**config.mk**
```make
export PLATFORM = asap7
export DESIGN_NAME = ex_flag_stage_flat
export DESIGN_NICKNAME = d
export VERILOG_FILES = /design/src/rtl/ex_flag_stage_pkg.sv /design/src/rtl/ex_flag_stage_if.sv /design/src/rtl/ex_flag_stage_flag_cond_eval.sv /design/src/rtl/ex_flag_stage.sv /design/src/flat_wrapper.sv
export SDC_FILE = /design/constraint.sdc
export NUM_CORES = 1
export LEC_CHECK = 0
export ABC_CLOCK_PERIOD_IN_PS = 206
export BUFFER_PORTS_ARGS = -buffer_cell BUFx2_ASAP7_75t_R
export CAP_MARGIN = 20
export CORE_MARGIN = 2
export CORE_UTILIZATION = 42
export CORNER = TC
export CTS_CLUSTER_DIAMETER = 25
export DETAILED_ROUTE_END_ITERATION = 16
export MAX_ROUTING_LAYER = M5
export PLACE_DENSITY_LB_ADDON = 0.2
export SLEW_MARGIN = 0
export SYNTH_ARGS = -nofsm -noshare
export SYNTH_HDL_FRONTEND = slang
export SYNTH_SLANG_ARGS = --single-unit
```
**constraint.sdc**
```tcl
# times in ps, capacitances in fF
create_clock -name clk -period 206 [get_ports clk]
set_clock_uncertainty 10 [all_clocks]
set_input_delay 10.3 -clock clk [delete_from_list [all_inputs] [get_ports clk]]
set_output_delay 10.3 -clock clk [all_outputs]
set_load 5 [all_outputs]
```
**src/rtl/ex_flag_stage_pkg.sv**
```systemverilog
// ex_flag_stage_pkg: shared widths, opcodes, branch condition codes and flag indices
package ex_flag_stage_pkg;
  localparam int DW = 16;
  localparam int RW = 4;
  localparam int FLAG_N = 2;
  localparam int FLAG_Z = 1;
  localparam int FLAG_V = 0;
  localparam logic [3:0] OP_ADD = 4'h0;
  localparam logic [3:0] OP_SUB = 4'h1;
  localparam logic [3:0] OP_XOR = 4'h2;
  localparam logic [3:0] OP_SLL = 4'h4;
  localparam logic [3:0] OP_SRA = 4'h5;
  localparam logic [3:0] OP_ROR = 4'h6;
  typedef enum logic [2:0] {
    CC_NE  = 3'b000,
    CC_EQ  = 3'b001,
    CC_GT  = 3'b010,
    CC_LT  = 3'b011,
    CC_GE  = 3'b100,
    CC_LE  = 3'b101,
    CC_OV  = 3'b110,
    CC_UNC = 3'b111
  } ccc_e;
  function automatic logic [2:0] flag_mask(logic [3:0] op);
    logic [2:0] z_only;
    z_only = 3'b000;
    z_only[FLAG_Z] = 1'b1;
    return (op == OP_ADD || op == OP_SUB) ? 3'b111 :
           (op == OP_XOR || op == OP_SLL || op == OP_SRA || op == OP_ROR) ? z_only : 3'b000;
  endfunction
endpackage

```
**src/rtl/ex_flag_stage_if.sv**
```systemverilog
// ex_flag_stage_if: ALU-side input, MEM-side output, flush and branch-query signals of the EX stage
interface ex_flag_stage_if import ex_flag_stage_pkg::*; ();
  logic          in_valid;
  logic          in_ready;
  logic [3:0]    in_opcode;
  logic [DW-1:0] in_result;
  logic          in_ovfl;
  logic          in_zero;
  logic          in_sign;
  logic [RW-1:0] in_rd;
  logic          in_we;
  logic          flush;
  logic          out_valid;
  logic          out_ready;
  logic [DW-1:0] out_result;
  logic [RW-1:0] out_rd;
  logic          out_we;
  logic [2:0]    flags_nzv;
  logic [2:0]    br_ccc;
  logic          br_taken;
  modport slave (
    input  in_valid, in_opcode, in_result, in_ovfl, in_zero, in_sign, in_rd, in_we,
    input  flush, out_ready, br_ccc,
    output in_ready, out_valid, out_result, out_rd, out_we, flags_nzv, br_taken
  );
  modport master (
    output in_valid, in_opcode, in_result, in_ovfl, in_zero, in_sign, in_rd, in_we,
    output flush, out_ready, br_ccc,
    input  in_ready, out_valid, out_result, out_rd, out_we, flags_nzv, br_taken
  );
endinterface

```
**src/rtl/ex_flag_stage_flag_cond_eval.sv**
```systemverilog
// flag_cond_eval: combinational branch condition evaluation against {N,Z,V} flags
module flag_cond_eval import ex_flag_stage_pkg::*; (
  input  logic [2:0] flags_nzv,
  input  ccc_e       ccc,
  output logic       taken
);
  logic n, z, v;
  always_comb begin
    n = flags_nzv[FLAG_N];
    z = flags_nzv[FLAG_Z];
    v = flags_nzv[FLAG_V];
    taken = (ccc == CC_NE) ? !z :
            (ccc == CC_EQ) ? z :
            (ccc == CC_GT) ? (!z & !n) :
            (ccc == CC_LT) ? n :
            (ccc == CC_GE) ? (z | (!z & !n)) :
            (ccc == CC_LE) ? (n | z) :
            (ccc == CC_OV) ? v : 1'b1;
  end
endmodule

```
**src/rtl/ex_flag_stage.sv**
```systemverilog
// ex_flag_stage: EX->MEM pipeline register with handshake, flush and architectural N/Z/V flags
module ex_flag_stage import ex_flag_stage_pkg::*; (
  input logic           clk,
  input logic           rst,
  ex_flag_stage_if.slave bus
);
  logic          out_valid_q, out_valid_d;
  logic          out_we_q, out_we_d;
  logic [DW-1:0] out_result_q, out_result_d;
  logic [RW-1:0] out_rd_q, out_rd_d;
  logic [2:0]    flags_q, flags_d;
  logic [2:0]    mask, alu_nzv;
  logic          in_ready, accept, drain;
  always_comb begin
    in_ready = (!out_valid_q | bus.out_ready) & !bus.flush;
    accept = bus.in_valid & in_ready;
    drain = out_valid_q & bus.out_ready;
    mask = flag_mask(bus.in_opcode);
    alu_nzv = 3'b000;
    alu_nzv[FLAG_N] = bus.in_sign;
    alu_nzv[FLAG_Z] = bus.in_zero;
    alu_nzv[FLAG_V] = bus.in_ovfl;
    flags_d = accept ? ((flags_q & ~mask) | (alu_nzv & mask)) : flags_q;
    out_valid_d = !bus.flush & (accept | (out_valid_q & !drain));
    out_we_d = bus.flush ? 1'b0 : accept ? bus.in_we : drain ? 1'b0 : out_we_q;
    out_result_d = accept ? bus.in_result : out_result_q;
    out_rd_d = accept ? bus.in_rd : out_rd_q;
  end
  always_ff @(posedge clk or posedge rst) begin
    if (rst) begin
      out_valid_q <= 1'b0;
      out_we_q <= 1'b0;
      out_result_q <= '0;
      out_rd_q <= '0;
      flags_q <= 3'b000;
    end else begin
      out_valid_q <= out_valid_d;
      out_we_q <= out_we_d;
      out_result_q <= out_result_d;
      out_rd_q <= out_rd_d;
      flags_q <= flags_d;
    end
  end
  assign bus.in_ready = in_ready;
  assign bus.out_valid = out_valid_q;
  assign bus.out_we = out_we_q;
  assign bus.out_result = out_result_q;
  assign bus.out_rd = out_rd_q;
  assign bus.flags_nzv = flags_q;
  flag_cond_eval u_cond (
    .flags_nzv(flags_q),
    .ccc      (ccc_e'(bus.br_ccc)),
    .taken    (bus.br_taken)
  );
endmodule

```
**src/flat_wrapper.sv**
```systemverilog
// flat-port wrapper written by rule: the top's interface ports become plain ports
module ex_flag_stage_flat import ex_flag_stage_pkg::*;
  (clk, rst, bus_in_valid, bus_in_opcode, bus_in_result, bus_in_ovfl, bus_in_zero, bus_in_sign, bus_in_rd, bus_in_we, bus_flush, bus_out_ready, bus_br_ccc, bus_in_ready, bus_out_valid, bus_out_result, bus_out_rd, bus_out_we, bus_flags_nzv, bus_br_taken);
  ex_flag_stage_if bus_i ();
  input logic clk;
  input logic rst;
  input wire logic [$bits(bus_i.in_valid)-1:0] bus_in_valid;
  input wire logic [$bits(bus_i.in_opcode)-1:0] bus_in_opcode;
  input wire logic [$bits(bus_i.in_result)-1:0] bus_in_result;
  input wire logic [$bits(bus_i.in_ovfl)-1:0] bus_in_ovfl;
  input wire logic [$bits(bus_i.in_zero)-1:0] bus_in_zero;
  input wire logic [$bits(bus_i.in_sign)-1:0] bus_in_sign;
  input wire logic [$bits(bus_i.in_rd)-1:0] bus_in_rd;
  input wire logic [$bits(bus_i.in_we)-1:0] bus_in_we;
  input wire logic [$bits(bus_i.flush)-1:0] bus_flush;
  input wire logic [$bits(bus_i.out_ready)-1:0] bus_out_ready;
  input wire logic [$bits(bus_i.br_ccc)-1:0] bus_br_ccc;
  output wire logic [$bits(bus_i.in_ready)-1:0] bus_in_ready;
  output wire logic [$bits(bus_i.out_valid)-1:0] bus_out_valid;
  output wire logic [$bits(bus_i.out_result)-1:0] bus_out_result;
  output wire logic [$bits(bus_i.out_rd)-1:0] bus_out_rd;
  output wire logic [$bits(bus_i.out_we)-1:0] bus_out_we;
  output wire logic [$bits(bus_i.flags_nzv)-1:0] bus_flags_nzv;
  output wire logic [$bits(bus_i.br_taken)-1:0] bus_br_taken;
  assign bus_i.in_valid = bus_in_valid;
  assign bus_i.in_opcode = bus_in_opcode;
  assign bus_i.in_result = bus_in_result;
  assign bus_i.in_ovfl = bus_in_ovfl;
  assign bus_i.in_zero = bus_in_zero;
  assign bus_i.in_sign = bus_in_sign;
  assign bus_i.in_rd = bus_in_rd;
  assign bus_i.in_we = bus_in_we;
  assign bus_i.flush = bus_flush;
  assign bus_i.out_ready = bus_out_ready;
  assign bus_i.br_ccc = bus_br_ccc;
  assign bus_in_ready = bus_i.in_ready;
  assign bus_out_valid = bus_i.out_valid;
  assign bus_out_result = bus_i.out_result;
  assign bus_out_rd = bus_i.out_rd;
  assign bus_out_we = bus_i.out_we;
  assign bus_flags_nzv = bus_i.flags_nzv;
  assign bus_br_taken = bus_i.br_taken;
  ex_flag_stage u_core (.clk(clk), .rst(rst), .bus(bus_i));
endmodule
```
==> impl_metrics.json, run 1 <==
{
  "status": "finished with violations",
  "cts.sinks": 25,
  "grt_pass1_vias": 2022,
  "violations": "setup timing",
  "clk_latency_ps": 53,
  "drt_first_pass_iters": 4,
  "whs_path_depth": 4,
  "diodes": 0,
  "cp-end-kind": "output pin",
  "startpoint": "u_core.bus.flags_nzv[1]",
  "core.rowCount": 23,
  "fin_area_sq_um": 34.4,
  "grt-ovfl-total": 0,
  "place_area_sq_um": 25.4,
  "fillers": 179,
  "wl_m3_um": 304,
  "final_common_cell": "BUFx2",
  "wl_per_cell_um": 1.66,
  "clkTransAtPathRegs_ps": 48,
  "route.m4.wl_um": 51,
  "start_util": 0.451,
  "synth_area_sq_um": 18.1,
  "cts_root_buf": "BUFx2",
  "regArea_sq_um": 9.48,
  "final_core_util": 0.855,
  "grt_usage": 0.0855,
  "path_max_fanout": 2,
  "cts_buffer_depth": 2,
  "worst_pin_slew_ps": 76.2,
  "p_leak_nw": 27.0,
  "syn_inst": 127,
  "core_sq_um": 40.2,
  "area_growth_pct": 89.8,
  "fmax_mhz": 3540,
  "wl_m2_um": 181,
  "drtAntennaViolNets": 0,
  "hold_viol": 0,
  "cts_max_level": 1,
  "cts_tree": "built",
  "min_period_ps": 283,
  "rsz0062_at_grt": "true",
  "routed_via_density": 5.22,
  "total_power_mw": 0.476,
  "cts_buffers": 3,
  "yosysWarningCount": 1,
  "port_buffers": 62,
  "slew_headroom": 0.762,
  "crit_required_ps": 186,
  "period_share": 1.37,
  "critPathKind": "flop to output pin",
  "remaining_drc_errors": 0,
  "place_ws_ps": -15.3,
  "grt_pass1_wl_um": 925,
  "gp_congestion": 0.653,
  "yosysSeqAreaShare": 0.523,
  "vias": 1870,
  "die_w_um": 10.6,
  "mostFrequentLayoutCells": "137 x BUFx2, 26 x INVx1, 25 x DFFASRHQNx1, 25 x TIEHIx1, 24 x OA21x2",
  "power_density_mw_per_mm2": 13800,
  "final_layout_size_suffix_gt1_frac": 0.712,
  "setup_ws_ps": -76.8,
  "nets": 349,
  "drv_slew": 0,
  "initialDrtViolationCount": 17,
  "fp.dieH_um": 10.6,
  "reg2reg_depth": 5,
  "totalWireLength_um": 595,
  "irDropWorstVdd_uv": 5290,
  "min_from": "bus_in_opcode[0]",
  "multi_input_area_sq_um": 7.71,
  "avgSynthCellArea_sq_um": 0.143,
  "io_pins": 63,
  "synth_seq_cells": 25,
  "grt_max_degree": 26,
  "start_kind": "flop",
  "die-area_sq_um": 112,
  "cap_violations": 0,
  "worstPathArrival_ps": 263,
  "ys_types": 22,
  "setup_viol": 29,
  "hold_path.class": "input pin to flop",
  "worstReg2RegStart": "u_core.bus.out_valid",
  "hpwlAfterDp_um": 385
}
==> worst max-delay path, stage by stage (launching register included) <==
cell,delay [ps]
DFFASRHQNx1,75
INVx3,11
OR4x1,36
OA211x2,36
OA222x2,30
BUFx6f,20
==> where the power goes <==
| part | switching (mW) | internal (mW) |
|---|---|---|
| sequential | 0.0231 | 0.153 |
| combinational | 0.112 | 0.121 |
| clock | 0.0492 | 0.0188 |
| total | 0.184 | 0.292 |
==> worst paths after layout <==
path | slack [ps] | endpoint
max | -77 | bus_br_taken
min reg2reg | 61 | u_core.bus.out_result[1]
min | 5 | u_core.bus.flags_nzv[1]
max in group asynchronous | 153 | u_core.bus.out_result[3]
min in group asynchronous | 5 | u_core.bus.flags_nzv[0]
max reg2reg | -39 | u_core.bus.out_result[12]
==> per-stage QoR <==
stage | hold slack [ps] | std cells | TNS (ps)
5_1_grt | 3.61 | 358 | -971
2_1_floorplan | 10.1 | 151 | -453
4_1_cts | 3.22 | 357 | -725
3_3_place_gp | 27.5 | 266 | -220
3_5_place_dp | 27.7 | 266 | -291
6_report | 4.55 | 358 | -878
==> sequential cells by signal (all words and copies together), names as in the netlist <==
name and flops:
u_core.bus.out_valid 1, u_core.bus.out_result 16, u_core.bus.out_we 1, u_core.bus.out_rd 4
u_core.bus.flags_nzv 3
==> cell usage after synthesis (all sizes together) <==
| cell | n | share of area |
|---|---|---|
| AND2 | 1 | 0.0048 |
| OR4 | 1 | 0.0056 |
| NAND2 | 23 | 0.11 |
| BUF | 5 | 0.048 |
| TIEHI | 1 | 0.0024 |
| OA211 | 1 | 0.0064 |
| AO32 | 1 | 0.0064 |
| OR3 | 5 | 0.024 |
| DFFASRHQN | 25 | 0.52 |
| OA21 | 24 | 0.14 |
| AOI21 | 1 | 0.0064 |
| MAJ | 1 | 0.0072 |
| NOR2 | 4 | 0.023 |
| INV | 30 | 0.073 |
| AO21 | 2 | 0.0096 |
| OA222 | 1 | 0.0096 |
| AND3 | 1 | 0.0048 |
==> cells by family after synthesis <==
group	Yosys count	synth area share
DFF	25	0.523
other	1	0.00241
buffers and inverters	35	0.121
adders and majority gates	1	0.00723
AOI/OAI and AO/OA	30	0.174
and+or+nand+nor	35	0.173
==> repair_timing <==
item / CTS / global route
pin swaps: 5 / 4
setup buffers: 4 / 2
hold buffers: 80 / 0
hold endpoints to repair: 50 / 0
endpoints found under the setup margin: 29 / 31
gates cloned: 4 / 0
gates resized for setup: 42 / 16
==> layout make-up <==
cell class	count	share of cell area
Multi-Input combinational cell	66	0.224
Clock buffer	3	0.00635
Clock inverter	1	0.00339
Tie cell	25	0.0318
Sequential cell	25	0.275
Timing Repair Buffer	162	0.380
Inverter	30	0.0402
Tap cell	46	0.0390
==> per-layer routing <==
| layer | track usage | vias to the layer above | part of all wire |
|---|---|---|---|
| M7 | - | - | 0 |
| M3 | 0.145 | 119 | 0.51 |
| M6 | - | 0 | 0 |
| M2 | 0.112 | 973 | 0.30 |
| M1 | - | 734 | - |
| M5 | 0.0365 | 0 | 0.096 |
| M4 | 0.0257 | 44 | 0.086 |
No activity file was read; power rests on OpenSTA's default activity.
==> run 2, diff against run 1 <==
--- a/config.mk
+++ b/config.mk
@@ -8,8 +8,7 @@
 export ABC_CLOCK_PERIOD_IN_PS = 206
 export BUFFER_PORTS_ARGS = -buffer_cell BUFx2_ASAP7_75t_R
 export CAP_MARGIN = 20
-export CORE_MARGIN = 2
-export CORE_UTILIZATION = 42
+export CORE_UTILIZATION = 43
 export CORNER = TC
 export CTS_CLUSTER_DIAMETER = 25
 export DETAILED_ROUTE_END_ITERATION = 16
==> run 2 against run 1 <==
The run still ends with setup timing unresolved. Sequential cell count unchanged. Register-to-register slack about the same. Largest cell class unchanged. Critical path depth stayed put. Core utilization is 0.67 points lower. Global-route usage up 3.8 points.
==> impl_metrics.json, run 2 (synthesis results as in run 1) <==
{
  "cp-end-kind": "output pin",
  "fillers": 167,
  "hpwlAfterDp_um": 314,
  "port_buffers": 62,
  "initialDrtViolationCount": 33,
  "path_max_fanout": 2,
  "cap_violations": 0,
  "multi_input_area_sq_um": 7.65,
  "clkTransAtPathRegs_ps": 41,
  "hold_path.class": "input pin to flop",
  "diodes": 0,
  "hold_viol": 0,
  "largest_reg_flops": 16,
  "gp_congestion": 0.583,
  "violations": "setup timing",
  "nets": 342,
  "total_power_mw": 0.469,
  "drt_first_pass_iters": 4,
  "core_sq_um": 39.9,
  "mostFrequentLayoutCells": "134 x BUFx2, 26 x INVx1, 25 x DFFASRHQNx1, 25 x TIEHIx1, 24 x OA21x2",
  "fp.dieH_um": 8.49,
  "cts.sinks": 25,
  "setup_ws_ps": -69.6,
  "slew_headroom": 0.761,
  "drtAntennaViolNets": 0,
  "grt_max_degree": 26,
  "setup_viol": 27,
  "core.rowCount": 23,
  "rsz0062_at_grt": "true",
  "cts_max_level": 1,
  "cts_tree": "built",
  "regArea_sq_um": 9.48,
  "routed_via_density": 5.31,
  "final_common_cell": "BUFx2",
  "drv_slew": 0,
  "clk_latency_ps": 49,
  "grt_pass1_wl_um": 838,
  "start_util": 0.455,
  "irDropWorstVdd_uv": 4760,
  "critPathKind": "flop to output pin",
  "cts_root_buf": "BUFx2",
  "wl_per_cell_um": 1.49,
  "power_density_mw_per_mm2": 13800,
  "grt_usage": 0.123,
  "io_pins": 63,
  "crit_required_ps": 186,
  "start_kind": "flop",
  "hold_slack_ps": 2.58,
  "worstPathArrival_ps": 255,
  "fin_setup_tns_ps": -857,
  "final_layout_size_suffix_gt1_frac": 0.702,
  "fmax_mhz": 3630,
  "p_leak_nw": 26.4,
  "cts_buffers": 3,
  "remaining_drc_errors": 0,
  "place_area_sq_um": 25.3,
  "totalWireLength_um": 523,
  "period_share": 1.34,
  "die-area_sq_um": 72.1,
  "area_growth_pct": 86.7,
  "min_period_ps": 276,
  "vias": 1865,
  "cts_buffer_depth": 2,
  "status": "finished with violations",
  "worst_pin_slew_ps": 76.5,
  "grt_pass1_vias": 1952,
  "fin_area_sq_um": 33.9,
  "die_w_um": 8.49,
  "place_ws_ps": -17.8,
  "grt-ovfl-total": 0
}
-- run 2: cell types whose count changed in the layout (fill, tap and decap cells not counted) --
cell and delta:
INVx2 -1, NOR2x2 -1, BUFx3 -3, INVx6 -1, NOR2x1 +1, BUFx12f +1
BUFx4f +1, BUFx6f -2, BUFx2 -3, INVx3 +1
-- run 2: path summary, 6_finish.rpt --
| kind | start | endpoint | slack, ps | depth (start not counted) |
|---|---|---|---|---|
| worst max-delay path | u_core.bus.flags_nzv[1] | bus_br_taken | -70 | 5 |
| worst min-delay path | bus_in_result[6] | u_core.bus.out_result[6] | 3 | 4 |
| worst max register to register | u_core.bus.out_valid | u_core.bus.out_result[4] | -37 | 5 |
| worst min register to register | u_core.bus.out_rd[2] | u_core.bus.out_rd[2] | 59 | 2 |
| max in group asynchronous | rst | u_core.bus.out_result[0] | 151 | 5 |
| min in group asynchronous | rst | u_core.bus.out_valid | 7 | 5 |
-- run 2: timing repair --
action / in CTS / in global routing
setup buffers: 2 / 3
setup endpoints to repair: 28 / 29
resized for setup: 39 / 19
pin swaps: 3 / 5
gates cloned: 3 / 0
endpoints found under the hold margin: 50 / 3
hold buffers: 71 / 3
-- run 2: worst max-delay path, stage by stage, from the launching register on --
cell	delay, ps
DFFASRHQNx1	73
INVx3	10
OR4x1	35
OA211x2	36
OA222x2	30
BUFx6f	20
-- run 2: final cells by class --
type / instances / share of cell area
Clock buffer: 4 / 0.00861
Inverter: 30 / 0.0413
Multi-Input combinational cell: 66 / 0.226
Sequential cell: 25 / 0.280
Tap cell: 46 / 0.0396
Tie cell: 25 / 0.0323
Timing Repair Buffer: 155 / 0.372
-- run 2: per-layer routing --
metal	vias up	track usage	routed length [um]
M1	720	-	-
M2	984	0.176	169
M3	127	0.214	266
M6	0	-	0
M7	-	-	0
M5	0	0.0381	36
M4	34	0.0286	50
-- run 2: stage by stage --
step	utilization	std cells
after floorplan	-	151
after global placement	0.634	266
after detailed placement	0.634	266
after CTS	0.819	346
after global routing	0.849	351
final	0.849	351
-- run 2: power breakdown --
part / leakage [nW] / switching, mW / internal [mW]
combinational: 21.4 / 0.111 / 0.121
sequential: 4.67 / 0.0228 / 0.153
clock: 0.273 / 0.0416 / 0.0199
total: 26.4 / 0.175 / 0.294
==> run 3, diff against run 2 <==
--- a/config.mk
+++ b/config.mk
@@ -8,8 +8,9 @@
 export ABC_CLOCK_PERIOD_IN_PS = 206
 export BUFFER_PORTS_ARGS = -buffer_cell BUFx2_ASAP7_75t_R
 export CAP_MARGIN = 20
-export CORE_UTILIZATION = 43
+export CORE_UTILIZATION = 45
 export CORNER = TC
+export CTS_BUF_LIST = BUFx4_ASAP7_75t_R BUFx8_ASAP7_75t_R
 export CTS_CLUSTER_DIAMETER = 25
 export DETAILED_ROUTE_END_ITERATION = 16
 export MAX_ROUTING_LAYER = M5
==> run 3 against run 2 <==
The run still ends with setup timing unresolved. Clock power up 22%. Count of clock-buffer cells in the layout down 1. Via count down 4.2%. Fmax up 0.15%. First-iteration DRC count down 70%. Critical path type unchanged.
==> impl_metrics.json, run 3 (synthesis results as in run 1) <==
{
  "status": "finished with violations",
  "violations": "setup timing",
  "vias": 1787,
  "worst_pin_slew_ps": 76.6,
  "fp.dieH_um": 8.35,
  "cp.depth": 5,
  "start_kind": "flop",
  "area_growth_pct": 85.0,
  "diodes": 0,
  "core.rowCount": 23,
  "mostFrequentLayoutCells": "130 x BUFx2, 27 x INVx1, 25 x DFFASRHQNx1, 25 x TIEHIx1, 24 x OA21x2",
  "reg2reg_depth": 5,
  "cts_buffers": 3,
  "crit_required_ps": 186,
  "cts_tree": "built",
  "period_share": 1.34,
  "clk_latency_ps": 54,
  "crit_path_top_delay_cell": "DFFASRHQNx1",
  "min_period_ps": 275,
  "hpwlAfterDp_um": 295,
  "path_cells": "INVx3 > OR4x1 > OA211x2 > OA222x2 > BUFx6f",
  "setup_ws_ps": -69.2,
  "grt_pass1_vias": 1867,
  "drv_slew": 0,
  "path_buf_inv": 2,
  "initialDrtViolationCount": 10,
  "irDropWorstVdd_uv": 6440,
  "hold_slack_ps": 0.763,
  "io_pins": 63,
  "die-area_sq_um": 69.7,
  "setup_viol": 29,
  "r2r_setup_slack_ps": -28,
  "gp_congestion": 0.604,
  "whs_path_depth": 4,
  "start_util": 0.462,
  "drt_first_pass_iters": 4,
  "worstReg2RegStart": "u_core.bus.out_valid",
  "drtAntennaViolNets": 0,
  "die_w_um": 8.35,
  "wl_per_cell_um": 1.43,
  "fmax_mhz": 3630,
  "cts.sinks": 25,
  "grt_usage": 0.120,
  "nets": 342,
  "p_leak_nw": 26.0,
  "hold_viol": 0,
  "cp_top_family": "flip-flops",
  "remaining_drc_errors": 0,
  "hold_path.class": "input pin to flop",
  "rsz0062_at_grt": "true",
  "critPathKind": "flop to output pin",
  "cap_violations": 0,
  "power_density_mw_per_mm2": 14200,
  "slew_headroom": 0.761,
  "port_buffers": 62,
  "final_layout_size_suffix_gt1_frac": 0.685,
  "hold_end": "u_core.bus.out_result[8]",
  "cp-end-kind": "output pin",
  "grt_max_degree": 26,
  "grt_pass1_wl_um": 798,
  "path_max_fanout": 2,
  "largest_reg_flops": 16,
  "totalWireLength_um": 502,
  "routed_via_density": 5.09,
  "cp_slowest_stage_delay_ps": 69,
  "worstPathArrival_ps": 255,
  "clkTransAtPathRegs_ps": 27,
  "final_common_cell": "BUFx2",
  "min_from": "bus_in_result[8]",
  "r2r-end": "u_core.bus.out_result[15]",
  "cts_buffer_depth": 2,
  "cts_max_level": 1,
  "place_ws_ps": -17.2,
  "core_sq_um": 39.2,
  "grt-ovfl-total": 0,
  "cts_root_buf": "BUFx4"
}
## run 3: changes by cell type in the layout (fill, tap and decap cells not counted)
cell,previous run,this run
BUFx4f,2,1
INVx1,26,27
BUFx12f,2,0
NAND2x1,4,8
BUFx2,134,130
INVx3,2,1
INVx4,0,1
BUFx4,1,3
BUFx6f,9,13
NAND2x2,19,15
## run 3: layout make-up
class | instances | area, sq um
Multi-Input combinational cell | 66 | 7.42
Sequential cell | 25 | 9.48
Clock inverter | 1 | 0.0875
Fill cell | 165 | 5.69
Tap cell | 46 | 1.34
Tie cell | 25 | 1.09
Inverter | 30 | 1.37
Clock buffer | 3 | 0.306
Timing Repair Buffer | 155 | 12.5
## run 3: worst max-delay path by stage
stage                            startpoint  slack, ps                   endpoint
floorplan              u_core.bus.out_valid        -21       u_core.bus.out_rd[0]
CTS                 u_core.bus.flags_nzv[1]        -70               bus_br_taken
global placement       u_core.bus.out_valid        -13   u_core.bus.out_result[6]
global route        u_core.bus.flags_nzv[1]        -74               bus_br_taken
finish              u_core.bus.flags_nzv[1]        -69               bus_br_taken
detailed placement     u_core.bus.out_valid        -17  u_core.bus.out_result[10]
## run 3: where the power goes
part	internal (mW)	switching, mW
Sequential	0.154	0.0219
Combinational	0.118	0.108
Clock	0.0290	0.0459
Total	0.301	0.176
## run 3: worst register-to-register path, delay by kind of cell, from the launching register on
family / cells / stage delay, ps
flops: 1 / 72
compound gates: 1 / 23
simple gates: 3 / 82
buf+inv: 1 / 32
## run 3: stage by stage
stage / instances / instance area (sq um) / util / total power [mW] / TNS [ps]
floorplan: 151 / 19.2 / - / 0.290 / -453
global placement: 266 / 25.4 / 0.646 / 0.344 / -250
detailed placement: 266 / 25.4 / 0.646 / 0.346 / -328
CTS: 351 / 32.8 / 0.837 / 0.465 / -571
global route: 351 / 33.5 / 0.855 / 0.490 / -768
finish: 351 / 33.5 / 0.855 / 0.476 / -662
## run 3: what timing repair did
action / in CTS / in global routing
hold buffers: 72 / 0
endpoints found under the hold margin: 50 / 0
pin swaps: 3 / 2
setup buffers: 7 / 2
resized for setup: 35 / 13
setup endpoints to repair: 28 / 29
gates cloned: 3 / 0
## run 3: routing by layer
layer  GRT usage  vias to the layer above  wire (um)
M5        0.0426                        0         37
M4        0.0278                       44         40
M3         0.207                      112        272
M6             -                        0          0
M1             -                      720          -
M2         0.168                      911        151
M7             -                        -          0
